===== src/rtl/riscv_seq_pkg.sv =====
// Shared types and encodings for the riscv_seq_ctrl sequencer.
// Build option: RISCV_SEQ_BEQ_EN enables decoding of BEQ (otherwise BEQ traps).
package riscv_seq_pkg;

  typedef enum logic [2:0] {
    ST_FETCH,
    ST_DECODE,
    ST_EXEC,
    ST_HALT,
    ST_TRAP
  } state_e;

  typedef enum logic [2:0] {
    K_NONE,
    K_ADDI,
    K_ADD,
    K_SUB,
    K_BNE,
    K_BEQ
  } kind_e;

  localparam logic [6:0] OP_IMM    = 7'b0010011;
  localparam logic [6:0] OP_REG    = 7'b0110011;
  localparam logic [6:0] OP_BRANCH = 7'b1100011;

  localparam logic [2:0] F3_ADDSUB = 3'b000;
  localparam logic [2:0] F3_BEQ    = 3'b000;
  localparam logic [2:0] F3_BNE    = 3'b001;

  localparam logic [6:0] F7_ADD = 7'b0000000;
  localparam logic [6:0] F7_SUB = 7'b0100000;

  localparam logic [31:0] INSTR_ECALL = 32'h0000_0073;

  localparam logic ALU_ADD = 1'b0;
  localparam logic ALU_SUB = 1'b1;

`ifdef RISCV_SEQ_BEQ_EN
  localparam bit BEQ_EN = 1'b1;
`else
  localparam bit BEQ_EN = 1'b0;
`endif

  // ECALL is recognised separately; anything returning K_NONE traps.
  function automatic kind_e decode_kind(input logic [31:0] instr);
    kind_e k;
    k = K_NONE;
    case (instr[6:0])
      OP_IMM: begin
        if (instr[14:12] == F3_ADDSUB) k = K_ADDI;
      end
      OP_REG: begin
        if (instr[14:12] == F3_ADDSUB) begin
          if (instr[31:25] == F7_ADD)      k = K_ADD;
          else if (instr[31:25] == F7_SUB) k = K_SUB;
        end
      end
      OP_BRANCH: begin
        if (instr[14:12] == F3_BNE)                k = K_BNE;
        else if (BEQ_EN && instr[14:12] == F3_BEQ) k = K_BEQ;
      end
      default: k = K_NONE;
    endcase
    return k;
  endfunction

endpackage


===== src/rtl/riscv_seq_immgen.sv =====
// Combinational immediate generator: sign-extended I-type and B-type immediates.
module riscv_seq_immgen #(
  parameter int DATA_WIDTH = 32
) (
  input  logic [31:0]           instr,
  output logic [DATA_WIDTH-1:0] imm_i,
  output logic [DATA_WIDTH-1:0] imm_b
);

  assign imm_i = {{(DATA_WIDTH-12){instr[31]}}, instr[31:20]};

  // B-type offsets are in halfwords, so bit 0 is always zero.
  assign imm_b = {{(DATA_WIDTH-13){instr[31]}}, instr[31], instr[7],
                  instr[30:25], instr[11:8], 1'b0};

endmodule


===== src/rtl/riscv_seq_ctrl.sv =====
// Multi-cycle fetch/decode/execute sequencer for the RV32I-subset datapath.
// Build option: RISCV_SEQ_BEQ_EN (see riscv_seq_pkg) enables BEQ.
//
// state  | meaning
// FETCH  | imem_req held with stable imem_addr until imem_ack
// DECODE | register addresses presented, instruction classified
// EXEC   | datapath controls driven for one cycle, pc/retired advance
// HALT   | ECALL reached, absorbing until rst
// TRAP   | unsupported/misaligned instruction, absorbing until rst
module riscv_seq_ctrl
  import riscv_seq_pkg::*;
#(
  parameter int                    DATA_WIDTH = 32,
  parameter logic [DATA_WIDTH-1:0] RESET_PC   = '0
) (
  input  logic                  clk,
  input  logic                  rst,
  output logic                  imem_req,
  output logic [DATA_WIDTH-1:0] imem_addr,
  input  logic                  imem_ack,
  input  logic [DATA_WIDTH-1:0] imem_rdata,
  output logic [4:0]            rs1,
  output logic [4:0]            rs2,
  output logic [4:0]            rd,
  output logic [DATA_WIDTH-1:0] ImmOp,
  output logic                  RegWrite,
  output logic                  ALUsrc,
  output logic                  ALUctrl,
  input  logic                  EQ,
  output logic [DATA_WIDTH-1:0] pc,
  output logic [DATA_WIDTH-1:0] retired,
  output logic                  halted,
  output logic                  illegal
);

  localparam logic [DATA_WIDTH-1:0] PC_STEP = DATA_WIDTH'(4);
  localparam logic [DATA_WIDTH-1:0] ONE     = DATA_WIDTH'(1);

  state_e                state_q, state_d;
  logic [DATA_WIDTH-1:0] pc_q, pc_d;
  logic [DATA_WIDTH-1:0] retired_q, retired_d;
  logic [DATA_WIDTH-1:0] instr_q, instr_d;
  logic                  halted_q, halted_d;
  logic                  illegal_q, illegal_d;

  kind_e                 kind;
  logic [DATA_WIDTH-1:0] imm_i, imm_b, target;
  logic                  taken, wr_en;

  riscv_seq_immgen #(.DATA_WIDTH(DATA_WIDTH)) u_immgen (
    .instr (instr_q[31:0]),
    .imm_i (imm_i),
    .imm_b (imm_b)
  );

  assign kind   = decode_kind(instr_q[31:0]);
  assign target = pc_q + imm_b;

  assign rs1       = instr_q[19:15];
  assign rs2       = instr_q[24:20];
  assign rd        = instr_q[11:7];
  assign imem_addr = pc_q;
  assign pc        = pc_q;
  assign retired   = retired_q;
  assign halted    = halted_q;
  assign illegal   = illegal_q;

  always_comb begin
    state_d   = state_q;
    pc_d      = pc_q;
    retired_d = retired_q;
    instr_d   = instr_q;
    halted_d  = halted_q;
    illegal_d = illegal_q;
    imem_req  = 1'b0;
    RegWrite  = 1'b0;
    ALUsrc    = 1'b0;
    ALUctrl   = ALU_ADD;
    ImmOp     = '0;
    taken     = 1'b0;
    wr_en     = 1'b0;

    case (state_q)
      ST_FETCH: begin
        imem_req = 1'b1;
        if (imem_ack) begin
          instr_d = imem_rdata;
          state_d = ST_DECODE;
        end
      end

      ST_DECODE: begin
        if (instr_q[31:0] == INSTR_ECALL) begin
          state_d  = ST_HALT;
          halted_d = 1'b1;
        end else if (kind == K_NONE) begin
          state_d   = ST_TRAP;
          illegal_d = 1'b1;
        end else begin
          state_d = ST_EXEC;
        end
      end

      ST_EXEC: begin
        case (kind)
          K_ADDI: begin
            ALUsrc = 1'b1;
            ImmOp  = imm_i;
            wr_en  = 1'b1;
          end
          K_ADD: wr_en = 1'b1;
          K_SUB: begin
            ALUctrl = ALU_SUB;
            wr_en   = 1'b1;
          end
          K_BNE: begin
            ALUctrl = ALU_SUB;
            taken   = ~EQ;
          end
          K_BEQ: begin
            ALUctrl = ALU_SUB;
            taken   = EQ;
          end
          default: ;
        endcase

        RegWrite = wr_en && (rd != 5'd0);

        // Only a taken branch can leave the word-aligned address space.
        if (taken && target[1]) begin
          state_d   = ST_TRAP;
          illegal_d = 1'b1;
        end else begin
          pc_d      = taken ? target : pc_q + PC_STEP;
          retired_d = retired_q + ONE;
          state_d   = ST_FETCH;
        end
      end

      ST_HALT, ST_TRAP: ;

      default: state_d = ST_FETCH;
    endcase

    // Reset dominates: no fetch request or write pulse while rst is high.
    if (rst) begin
      imem_req = 1'b0;
      RegWrite = 1'b0;
      ALUsrc   = 1'b0;
      ALUctrl  = ALU_ADD;
      ImmOp    = '0;
    end
  end

  always_ff @(posedge clk) begin
    if (rst) begin
      state_q   <= ST_FETCH;
      pc_q      <= RESET_PC;
      retired_q <= '0;
      instr_q   <= '0;
      halted_q  <= 1'b0;
      illegal_q <= 1'b0;
    end else begin
      state_q   <= state_d;
      pc_q      <= pc_d;
      retired_q <= retired_d;
      instr_q   <= instr_d;
      halted_q  <= halted_d;
      illegal_q <= illegal_d;
    end
  end

endmodule


===== config.mk =====
export PLATFORM = asap7
export DESIGN_NAME = riscv_seq_ctrl
export DESIGN_NICKNAME = d
export VERILOG_FILES = /design/src/rtl/riscv_seq_pkg.sv /design/src/rtl/riscv_seq_immgen.sv /design/src/rtl/riscv_seq_ctrl.sv
export SDC_FILE = /design/constraint.sdc
export NUM_CORES = 1
export LEC_CHECK = 0
export BUFFER_PORTS_ARGS = -buffer_cell BUFx3_ASAP7_75t_R
export CORE_UTILIZATION = 45
export CORNER = TC
export CTS_CLUSTER_SIZE = 30
export DETAILED_ROUTE_END_ITERATION = 10
export PLACE_DENSITY = 0.76
export SLEW_MARGIN = 25
export SYNTH_ARGS = -nofsm -noshare
export SYNTH_HDL_FRONTEND = slang
export SYNTH_HIERARCHICAL = 1
export SYNTH_MINIMUM_KEEP_SIZE = 0
export SYNTH_SLANG_ARGS = --single-unit

===== constraint.sdc =====
# times in ps, capacitances in fF
create_clock -name clk -period 910 [get_ports clk]
set_input_delay 91 -clock clk [delete_from_list [all_inputs] [get_ports clk]]
set_output_delay 91 -clock clk [all_outputs]
set_load 2 [all_outputs]

==> reports/qor.txt, run 1 <==
Clk_skew - 8.07 ps
Worst rel slew slack - 32.2%
I/O pin cnt - 185
Fin Setup TNS - 0 ps
M2 Wirelength - 1080 um
Slowest library cell on the worst path - AO31x2
Cell Rows - 61
Post-Syn Nets - 1146
Final setup viols - 0
Post-CTS Hold Fix Bufs - 0
Compound-Gate Fraction of Synth Area - 25.5%
PostCTS Resize Cnt - 0
Final net count - 1188
First-iteration detailed-routing DRC count - 232
Most common cell in the synthesized netlist - BUFx2
Vias post-DR - 9770
Highest routed layer - M6
Post-synth top area share - 23.7%
Synth area leaders - DFFHQNx1 24%, BUFx2 9.3%, XNOR2x2 6.8%
CTS Sinks - 101
Fin crit share - 61.8%
Xor and xnor area share after synthesis - 7.88%
# Post-CTS Setup Buffers - 0
Hold Violations, Final - 0
Most common flop cell mapped by yosys - DFFHQNx1
Area growth syn-to-layout - 8.75%
Delay-heaviest family, CP - simple AND/OR/NAND/NOR gates
Critical path's most frequent cell - OR4x1
Largest net degree at the start of global routing - 72
Arrival @ worst endpoint - 621 ps
CTS H-tree lvls - 3
Pins Over Slew Limit - 0
Startpoint types - flip-flop
Global-route wire length before repair - 4310 um
Detail Route M4 WL - 323 um
Post-synthesis cell area - 125 sq um
# port buffers - 184
PwrDens - 2060 nW/um^2
Inserted Diodes - 0
Root buffer cell - BUFx4
Distinct cells, synth - 37
Leakage power - 146 nW
Combinational family with the most area after synthesis - simple AND/OR/NAND/NOR gates
Die height - 18.6 um
RePlAce Congestion - 0.591
Drt total wl - 2730 um
Yosys warnings - 33
Crit path buffers/inverters - 1
Pre-CTS setup slack - 351 ps
DP HPWL - 2030 um
Outcome - completed
Reported max-cap violation count - 0
Pwr Total - 0.000279 W
Crit end category - flip-flop
Fmax - 1.78 GHz
First-pass DRT Iterations - 4
VDD IR max - 1.09 mV
DIE AREA - 347 sq um
GR Util All Layers - 9.34%
Min Hold Slack - 43.9 ps
M3 wire length - 1270 um
RSZ-0062 raised after global routing - false
Num CTS Buffers - 9
Mean Syn Cell Area - 0.112 sq um
Worst Hold Class - input pin to flip-flop
Share of layout cells above drive strength 1 - 44.6%
Routed length per instance - 2.14 um
Crit-path cells - INVx1, FAx1, NOR2x1, AO31x2, OR4x1, OR4x1, OR5x1, OR4x1, XNOR2x2, AND2x2
Number of global-route vias before repair - 8811
Worst EP required - 969 ps
Final min period - 562 ps
Max clock buf depth - 2
Grt ovf - 0
Cell taking the most area after synthesis - DFFHQNx1
Final WS setup - 348 ps
Fraction of registers with async set/reset - 0%
Synth cell count leaders - 158 x BUFx2, 126 x INVx1, 101 x DFFHQNx1, 94 x AND2x2, 85 x AO21x1
ANT nets after route - 0
Cell count after synthesis - 1109
Yosys reg bits - 101
Crit path max fanout - 47
DRC viols - 0
Initial Utilization - 45.6%
Simple-Gate Fraction of Synth Area - 27.9%
Worst slew pin tran - 217 ps
CTS tree - built
Fraction of the mapped netlist area in adder cells - 1.43%
Clock-pin slew on the worst setup and hold paths - 36 ps
Setup CP Type - flip-flop to flip-flop
Total core area - 273 sq um
Via density - 7.64
Worst-skew pair later-pin latency - 73 ps
Seq/Total Area, Yosys - 23.7%
CP max stage delay - 85 ps
Width of the die - 18.6 um
==> worst reg2reg max path: stages, from the launching register on <==
cell	delay, ps
DFFHQNx1	54
INVx1	30
FAx1	61
NOR2x1	31
AO31x2	86
OR4x1	82
OR4x1	57
OR5x1	56
OR4x1	45
XNOR2x2	31
AND2x2	19
==> layer usage <==
layer	track usage, %	up-vias
M7	0	-
M6	0	0
M5	1.93	3
M4	3.74	97
M3	18.2	579
M2	21.8	5269
M1	-	3822
==> state kept, by name, summed over array words and instances (netlist names) <==
register   count
halted         1
illegal        1
imem_addr     32
instr_q       32
retired       32
state_q        3
==> area by class of cell <==
type	count	area, sq um
fill	1404	138
multi-input combinational	723	78.0
sequential	101	29.5
timing repair buffer	189	16.5
inverter	126	5.55
tap	122	3.56
clock inverter	6	1.15
clock buffer	10	1.12
tie	1	0.0437
==> where the power goes <==
group / switching [W] / internal, W
registers: 0.00000262 / 0.000136
clock network: 0.0000550 / 0.0000282
logic: 0.0000307 / 0.0000266
==> per-stage QoR <==
step / utilization [%] / cell area [sq um] / cells
CTS: 49.6 / 135 / 1278
detailed placement: 48.8 / 133 / 1262
global route: 49.6 / 135 / 1278
finish: 49.6 / 135 / 1278
floorplan: - / 125 / 1109
global placement: 48.8 / 133 / 1262
==> kinds of logic (layout without fill, tap and decap cells) <==
logic type,count (synthesis),count (layout)
AND/OR/NAND/NOR,376,376
buffers and inverters,284,331
AO/OA/AOI/OAI,273,273
flip-flops,101,101
XOR/XNOR,61,61
adder cells (fa/ha/maj),13,13
other,1,1
==> cells in the final DEF, fill, tap and decap left out, types with 2 or more instances in the layout <==
master / Yosys / layout
NAND2x1: 46 / 46
OR2x2: 32 / 32
BUFx3: 0 / 189
AO31x2: 4 / 4
XOR2x2: 6 / 6
AND2x2: 94 / 94
AO211x2: 4 / 4
XNOR2x1: 2 / 2
OR5x1: 16 / 16
DFFHQNx1: 101 / 101
AO32x1: 6 / 6
NOR2x1: 25 / 25
OR4x1: 26 / 26
INVx1: 126 / 124
AO22x1: 9 / 9
OR3x1: 48 / 48
BUFx4: 0 / 9
MAJx2: 12 / 12
OA31x2: 2 / 2
AOI221x1: 6 / 6
AO21x1: 85 / 85
AOI21x1: 16 / 16
AND5x1: 5 / 5
NAND3x1: 5 / 5
OA21x2: 30 / 30
OA22x2: 4 / 4
XNOR2x2: 53 / 53
AO221x1: 9 / 9
OA211x2: 65 / 65
AND3x1: 57 / 57
INVx6: 0 / 3
AOI211x1: 7 / 7
OAI22x1: 3 / 3
OAI21x1: 21 / 21
NOR3x1: 2 / 2
AND4x1: 20 / 20
OA222x2: 2 / 2
==> final timing paths <==
check	startpoint	end	slack [ps]	cells after the start
worst max register to register	instr_q[8]	retired[26]	348	10
worst min register to register	illegal	illegal	54	1
worst min-delay path	imem_rdata[16]	instr_q[16]	44	2
worst max-delay path	instr_q[8]	retired[26]	348	10
Power figures use the tool's default switching activity.
==> run 2, diff against run 1 <==
--- a/config.mk
+++ b/config.mk
@@ -5,12 +5,13 @@
 export SDC_FILE = /design/constraint.sdc
 export NUM_CORES = 1
 export LEC_CHECK = 0
+export ABC_AREA = 1
 export BUFFER_PORTS_ARGS = -buffer_cell BUFx3_ASAP7_75t_R
 export CORE_UTILIZATION = 45
 export CORNER = TC
 export CTS_CLUSTER_SIZE = 30
 export DETAILED_ROUTE_END_ITERATION = 10
-export PLACE_DENSITY = 0.76
+export PLACE_DENSITY = 0.75
 export SLEW_MARGIN = 25
 export SYNTH_ARGS = -nofsm -noshare
 export SYNTH_HDL_FRONTEND = slang
==> constraint.sdc (replaced) <==
# times in ps, capacitances in fF
create_clock -name clk -period 570 [get_ports clk]
set_input_delay 57 -clock clk [delete_from_list [all_inputs] [get_ports clk]]
set_output_delay 57 -clock clk [all_outputs]
set_load 2 [all_outputs]
==> run 2 against run 1 <==
  * Combinational power up 100%
  * Clock power up 56%
  * Sequential share of layout area down 2.7 points
  * Hold slack worse by 22 ps
  * Register-to-register slack worse by 220 ps
  * Via count up 11%
  * Power up 70%
  * Largest power group unchanged
  * Global-route usage up 0.16 points
  * Final cell count up 22%
  * Setup slack worse by 260 ps
==> reports/qor.txt, run 2 <==
Setup CP Type - flip-flop to primary output
Yosys reg bits - 101
Min Hold Slack - 21.7 ps
Post-CTS Hold Fix Bufs - 0
Pins Over Slew Limit - 0
# Post-CTS Setup Buffers - 0
Crit path max fanout - 33
CTS H-tree lvls - 3
Grt M4 use - 3.47%
Via density - 6.94
Clk_skew - 6.64 ps
Hold Violations, Final - 0
Worst rel slew slack - 34.4%
Die height - 19.9 um
ANT nets after route - 0
Yosys warnings - 33
M2 Wirelength - 1130 um
Most Crowded Layer GR - M2
DIE AREA - 395 sq um
Detail Route M4 WL - 380 um
Area growth syn-to-layout - 7.70%
Clock-pin slew on the worst setup and hold paths - 33 ps
Distinct cells, synth - 37
M3 wire length - 1470 um
Synth area leaders - DFFHQNx1 20%, NAND2x1 10%, AOI21x1 10%
Fin crit share - 83.9%
Cell count after synthesis - 1376
Crit end category - primary output
Vias post-DR - 10.8k
Width of the die - 19.9 um
Share of layout cells above drive strength 1 - 31.6%
Fraction of registers with async set/reset - 0%
Slowest library cell on the worst path - AND5x1
Largest net degree at the start of global routing - 59
Post-synth top area share - 20.5%
PostCTS Resize Cnt - 0
Cell taking the most area after synthesis - DFFHQNx1
CTS tree - built
Seq/Total Area, Yosys - 20.5%
Worst Hold Class - input pin to flip-flop
VDD IR max - 1.05 mV
Worst EP required - 513 ps
Grt M2 use - 21.5%
Total core area - 313 sq um
Post-synthesis cell area - 144 sq um
Cell Rows - 65
Crit-path cells - INVx2, AND4x2, AND3x1, AND5x1, AND2x2, BUFx3
Most common cell after layout, fill and taps aside - INVx1
Startpoint types - flip-flop
Leakage power - 159 nW
Num CTS Buffers - 9
First-pass DRT Iterations - 4
Most common flop cell mapped by yosys - DFFHQNx1
Final net count - 1461
Grt ovf - 0
Most common cell in the synthesized netlist - INVx1
Post-Syn Nets - 1413
DRC viols - 0
RePlAce Congestion - 0.635
Arrival @ worst endpoint - 421 ps
Mean Syn Cell Area - 0.104 sq um
Initial Utilization - 46.0%
Routed length per instance - 1.98 um
Global-route wire length before repair - 4850 um
Fmax - 2.09 GHz
Worst R2R Setup Slack - 131 ps
Fin Setup TNS - 0 ps
Worst-skew pair later-pin latency - 71 ps
Synth cell count leaders - 209 x INVx1, 171 x NAND2x1, 146 x BUFx2, 133 x NOR2x1, 128 x AOI21x1
Max clock buf depth - 2
RSZ-0062 raised after global routing - false
GR Util All Layers - 9.50%
# port buffers - 184
Worst slew pin tran - 210 ps
M3 Resource Use GR - 19.2%
Drt total wl - 3090 um
Commonest cells after routing, fill and taps aside - 208 x INVx1, 192 x BUFx3, 171 x NAND2x1, 133 x NOR2x1, 128 x AOI21x1
DP HPWL - 2480 um
CTS Sinks - 101
CP max stage delay - 119 ps
Final min period - 478 ps
Number of global-route vias before repair - 10.0k
Reported max-cap violation count - 0
First-iteration detailed-routing DRC count - 147
PwrDens - 3070 nW/um^2
Inserted Diodes - 0
Root buffer cell - BUFx4
Outcome - completed
I/O pin cnt - 185
Final setup viols - 0
-- run 2: changes by cell type after synthesis, sizes merged, moves of 34 or more --
cell / before / now
OAI21: 21 / 69
OR3: 48 / 14
INV: 126 / 224
NAND2: 46 / 174
AOI21: 16 / 128
XNOR2: 55 / 9
NOR2: 25 / 140
XOR2: 6 / 55
-- run 2: worst max-delay path, delay by kind of cell (launching register included) --
family,cells,cell delay (ps)
DFF,1,58
and+or+nand+nor,4,251
buffers and inverters,2,32
-- run 2: layout make-up --
type,count,area [sq um]
Clock inverter,5,0.816
Clock buffer,11,1.24
Fill cell,1687,158
Tap cell,130,3.79
Multi-Input combinational cell,895,92.7
Timing Repair Buffer,192,16.8
Tie cell,1,0.0437
Inverter,224,10.1
Sequential cell,101,29.5
-- run 2: cells by family after synthesis --
logic type,Yosys count,share of synthesized area [%]
and+or+nand+nor,497,31.8
buffers and inverters,379,15.0
AOI/OAI and AO/OA,333,25.3
DFF,101,20.5
xor gates and xnor gates,64,7.14
adders and majority gates,1,0.142
other,1,0.0304
-- run 2: final timing paths --
| check | cells after the start | end | start |
|---|---|---|---|
| min reg2reg | 1 | retired[3] | retired[3] |
| max | 6 | ImmOp[11] | instr_q[1] |
| min | 4 | state_q[0] | imem_ack |
| max reg2reg | 12 | imem_addr[29] | instr_q[31] |
-- run 2: power breakdown --
group | leakage, nW | switching (W) | total, W | internal [W]
logic | 134 | 0.0000679 | 0.000117 | 0.0000489
registers | 22.3 | 0.00000634 | 0.000228 | 0.000222
clock network | 2.31 | 0.0000837 | 0.000130 | 0.0000461
-- run 2: through the flow --
| step | cells | setup slack [ps] | cell area [sq um] | power [W] | util, % |
|---|---|---|---|---|---|
| floorplan | 1376 | 157 | 144 | 0.000354 | - |
| global placement | 1543 | 147 | 153 | 0.000354 | 48.9 |
| detailed placement | 1543 | 140 | 153 | 0.000355 | 48.9 |
| CTS | 1559 | 90.2 | 155 | 0.000477 | 49.5 |
| global route | 1559 | 71.8 | 155 | 0.000489 | 49.5 |
| finish | 1559 | 91.6 | 155 | 0.000475 | 49.5 |
-- run 2: routing by layer --
| layer | up-vias | share of wire, % |
|---|---|---|
| M4 | 112 | 12 |
| M1 | 4321 | - |
| M5 | 0 | 3.3 |
| M7 | - | 0 |
| M6 | 0 | 0 |
| M2 | 5756 | 37 |
| M3 | 631 | 48 |
==> run 3, diff against run 2 <==
==> constraint.sdc (replaced) <==
# times in ps, capacitances in fF
create_clock -name clk -period 472 [get_ports clk]
set_input_delay 47.2 -clock clk [delete_from_list [all_inputs] [get_ports clk]]
set_output_delay 47.2 -clock clk [all_outputs]
set_load 2 [all_outputs]
==> run 3 against run 2 <==
  * Hold slack got worse by 10 ps
  * Cell area up 0.39%
  * Count of clock-buffer cells in the layout stayed put
  * Highest routed layer unchanged
  * Register-to-register slack got worse by 60 ps
  * Utilization rose by 0.19 points
  * Critical endpoint is now ImmOp[3]
  * Setup slack lost 37 ps
  * Final cell count grew 0.32%
  * Power up 24%
  * Clock power rose by 30%
  * Routed wire length rose by 1.3%
  * Largest cell class unchanged
==> reports/qor.txt, run 3 (synthesized netlist as in run 2, its figures left out) <==
Pwr Total - 0.000588 W
Multi-input logic area - 92.7 sq um
CTS H-tree lvls - 3
Commonest cells after routing, fill and taps aside - 208 x INVx1, 194 x BUFx3, 171 x NAND2x1, 133 x NOR2x1, 128 x AOI21x1
WHS Endpoint - state_q[0]
Util after Layout - 49.7%
Worst Hold Class - input pin to flip-flop
Hold Violations, Final - 0
Share of layout cells above drive strength 1 - 31.8%
Via density - 6.90
Cell Rows - 65
Reg2reg end - imem_addr[29]
Hold Crit Start - imem_ack
Width of the die - 19.9 um
Inserted Diodes - 0
CTS tree - built
Setup CP Type - flip-flop to primary output
Slowest library cell on the worst path - DFFHQNx1
Final min period - 417 ps
CTS Sinks - 101
Largest net degree at the start of global routing - 65
Detail Route M4 WL - 356 um
Vias post-DR - 10.8k
Register-to-Register Path Depth - 12
ANT nets after route - 0
Worst R2R Setup Slack - 72 ps
CP max stage delay - 58 ps
M2 Wirelength - 1180 um
Critical path's most frequent cell - BUFx3
RePlAce Congestion - 0.607
Global-route wire length before repair - 4940 um
Final net count - 1466
Die height - 19.9 um
Leakage power - 160 nW
Pins Over Slew Limit - 0
Number of global-route vias before repair - 10.1k
Reg-to-Reg Start - instr_q[31]
Clock-pin slew on the worst setup and hold paths - 32 ps
DRC viols - 0
# port buffers - 184
Worst-skew pair later-pin latency - 72 ps
Num CTS Buffers - 9
Fmax - 2.40 GHz
Fillcell total - 1675
Worst EP required - 425 ps
Most common cell after layout, fill and taps aside - INVx1
Initial Utilization - 46.0%
DIE AREA - 395 sq um
First-pass DRT Iterations - 4
GR Util All Layers - 9.72%
Max clock buf depth - 2
Crit-path cells - INVx2, AND4x2, AND3x1, AND5x1, BUFx3, AND2x2, BUFx3
First-iteration detailed-routing DRC count - 161
RSZ-0062 raised after global routing - false
I/O pin cnt - 185
Area growth syn-to-layout - 8.11%
Post-CTS Hold Fix Bufs - 0
Crit end category - primary output
# Post-CTS Setup Buffers - 0
Drt total wl - 3130 um
DP Area - 153 sq um
Reported max-cap violation count - 0
Crit path max fanout - 33
Final setup viols - 0
Fin Setup TNS - 0 ps
Total core area - 313 sq um
Hold depth - 4
Clk_skew - 8.19 ps
PwrDens - 3780 nW/um^2
Grt ovf - 0
Seq. cell area - 29.5 sq um
Root buffer cell - BUFx4
M3 wire length - 1490 um
VDD IR max - 1.44 mV
DP HPWL - 2500 um
Fin crit share - 88.4%
Routed length per instance - 2.00 um
Worst rel slew slack - 40.5%
Arrival @ worst endpoint - 370 ps
Worst slew pin tran - 190 ps
Outcome - completed
Design area - 155 sq um
Startpoint types - flip-flop
PostCTS Resize Cnt - 0
run 3: cell count changes in the layout (fill, tap and decap cells not counted):
| cell | delta |
|---|---|
| INVx3 | +1 |
| CKINVDCx6p67 | -1 |
| BUFx10 | -1 |
| BUFx6f | +3 |
| BUFx3 | +2 |
| BUFx24 | +1 |
| INVx6 | -1 |
| INVx8 | +1 |
run 3: worst max-delay path by stage:
stage | from | endpoint | slack [ps] | cells past startpoint
after floorplan | instr_q[31] | imem_addr[25] | 59 | 13
after global placement | instr_q[31] | imem_addr[29] | 83 | 12
after detailed placement | instr_q[31] | imem_addr[29] | 79 | 12
after CTS | instr_q[1] | ImmOp[18] | 56 | 7
after global routing | instr_q[1] | ImmOp[26] | 41 | 7
final | instr_q[1] | ImmOp[3] | 55 | 7
run 3: through the flow:
step                      std cells  hold slack, ps  worst slack, ps
after global routing           1564            7.88             40.9
after detailed placement       1548            53.9             79.1
final                          1564            11.3             54.8
after CTS                      1564            10.4             56.0
after global placement         1548            52.4             83.2
after floorplan                1376            51.4             58.5
run 3: where the power goes:
part           internal [W]  total [W]  switching [W]
Combinational     0.0000597   0.000142      0.0000826
Clock             0.0000672   0.000169       0.000102
Sequential         0.000268   0.000276     0.00000774
Total              0.000395   0.000588       0.000193
run 3: area by class of cell:
type                            instances  share of cell area (%)
Clock buffer                           11                   0.947
Clock inverter                          5                   0.366
Inverter                              224                    6.47
Multi-Input combinational cell        895                    59.6
Sequential cell                       101                    18.9
Tap cell                              130                    2.44
Tie cell                                1                  0.0281
Timing Repair Buffer                  197                    11.2
run 3: worst max-delay path: cells and delay by family (launching register included):
| kind | cells | cell delay, ps |
|---|---|---|
| buf+inv | 3 | 73 |
| flops | 1 | 58 |
| simple gates | 4 | 161 |
run 3: routing by layer:
layer / up-vias / track usage (%) / part of all wire [%]
M1: 4331 / - / -
M2: 5722 / 22.6 / 38
M5: 0 / 1.82 / 3.1
M7: - / 0 / 0
M4: 107 / 3.02 / 11
M6: 0 / 0 / 0
M3: 624 / 19.6 / 48
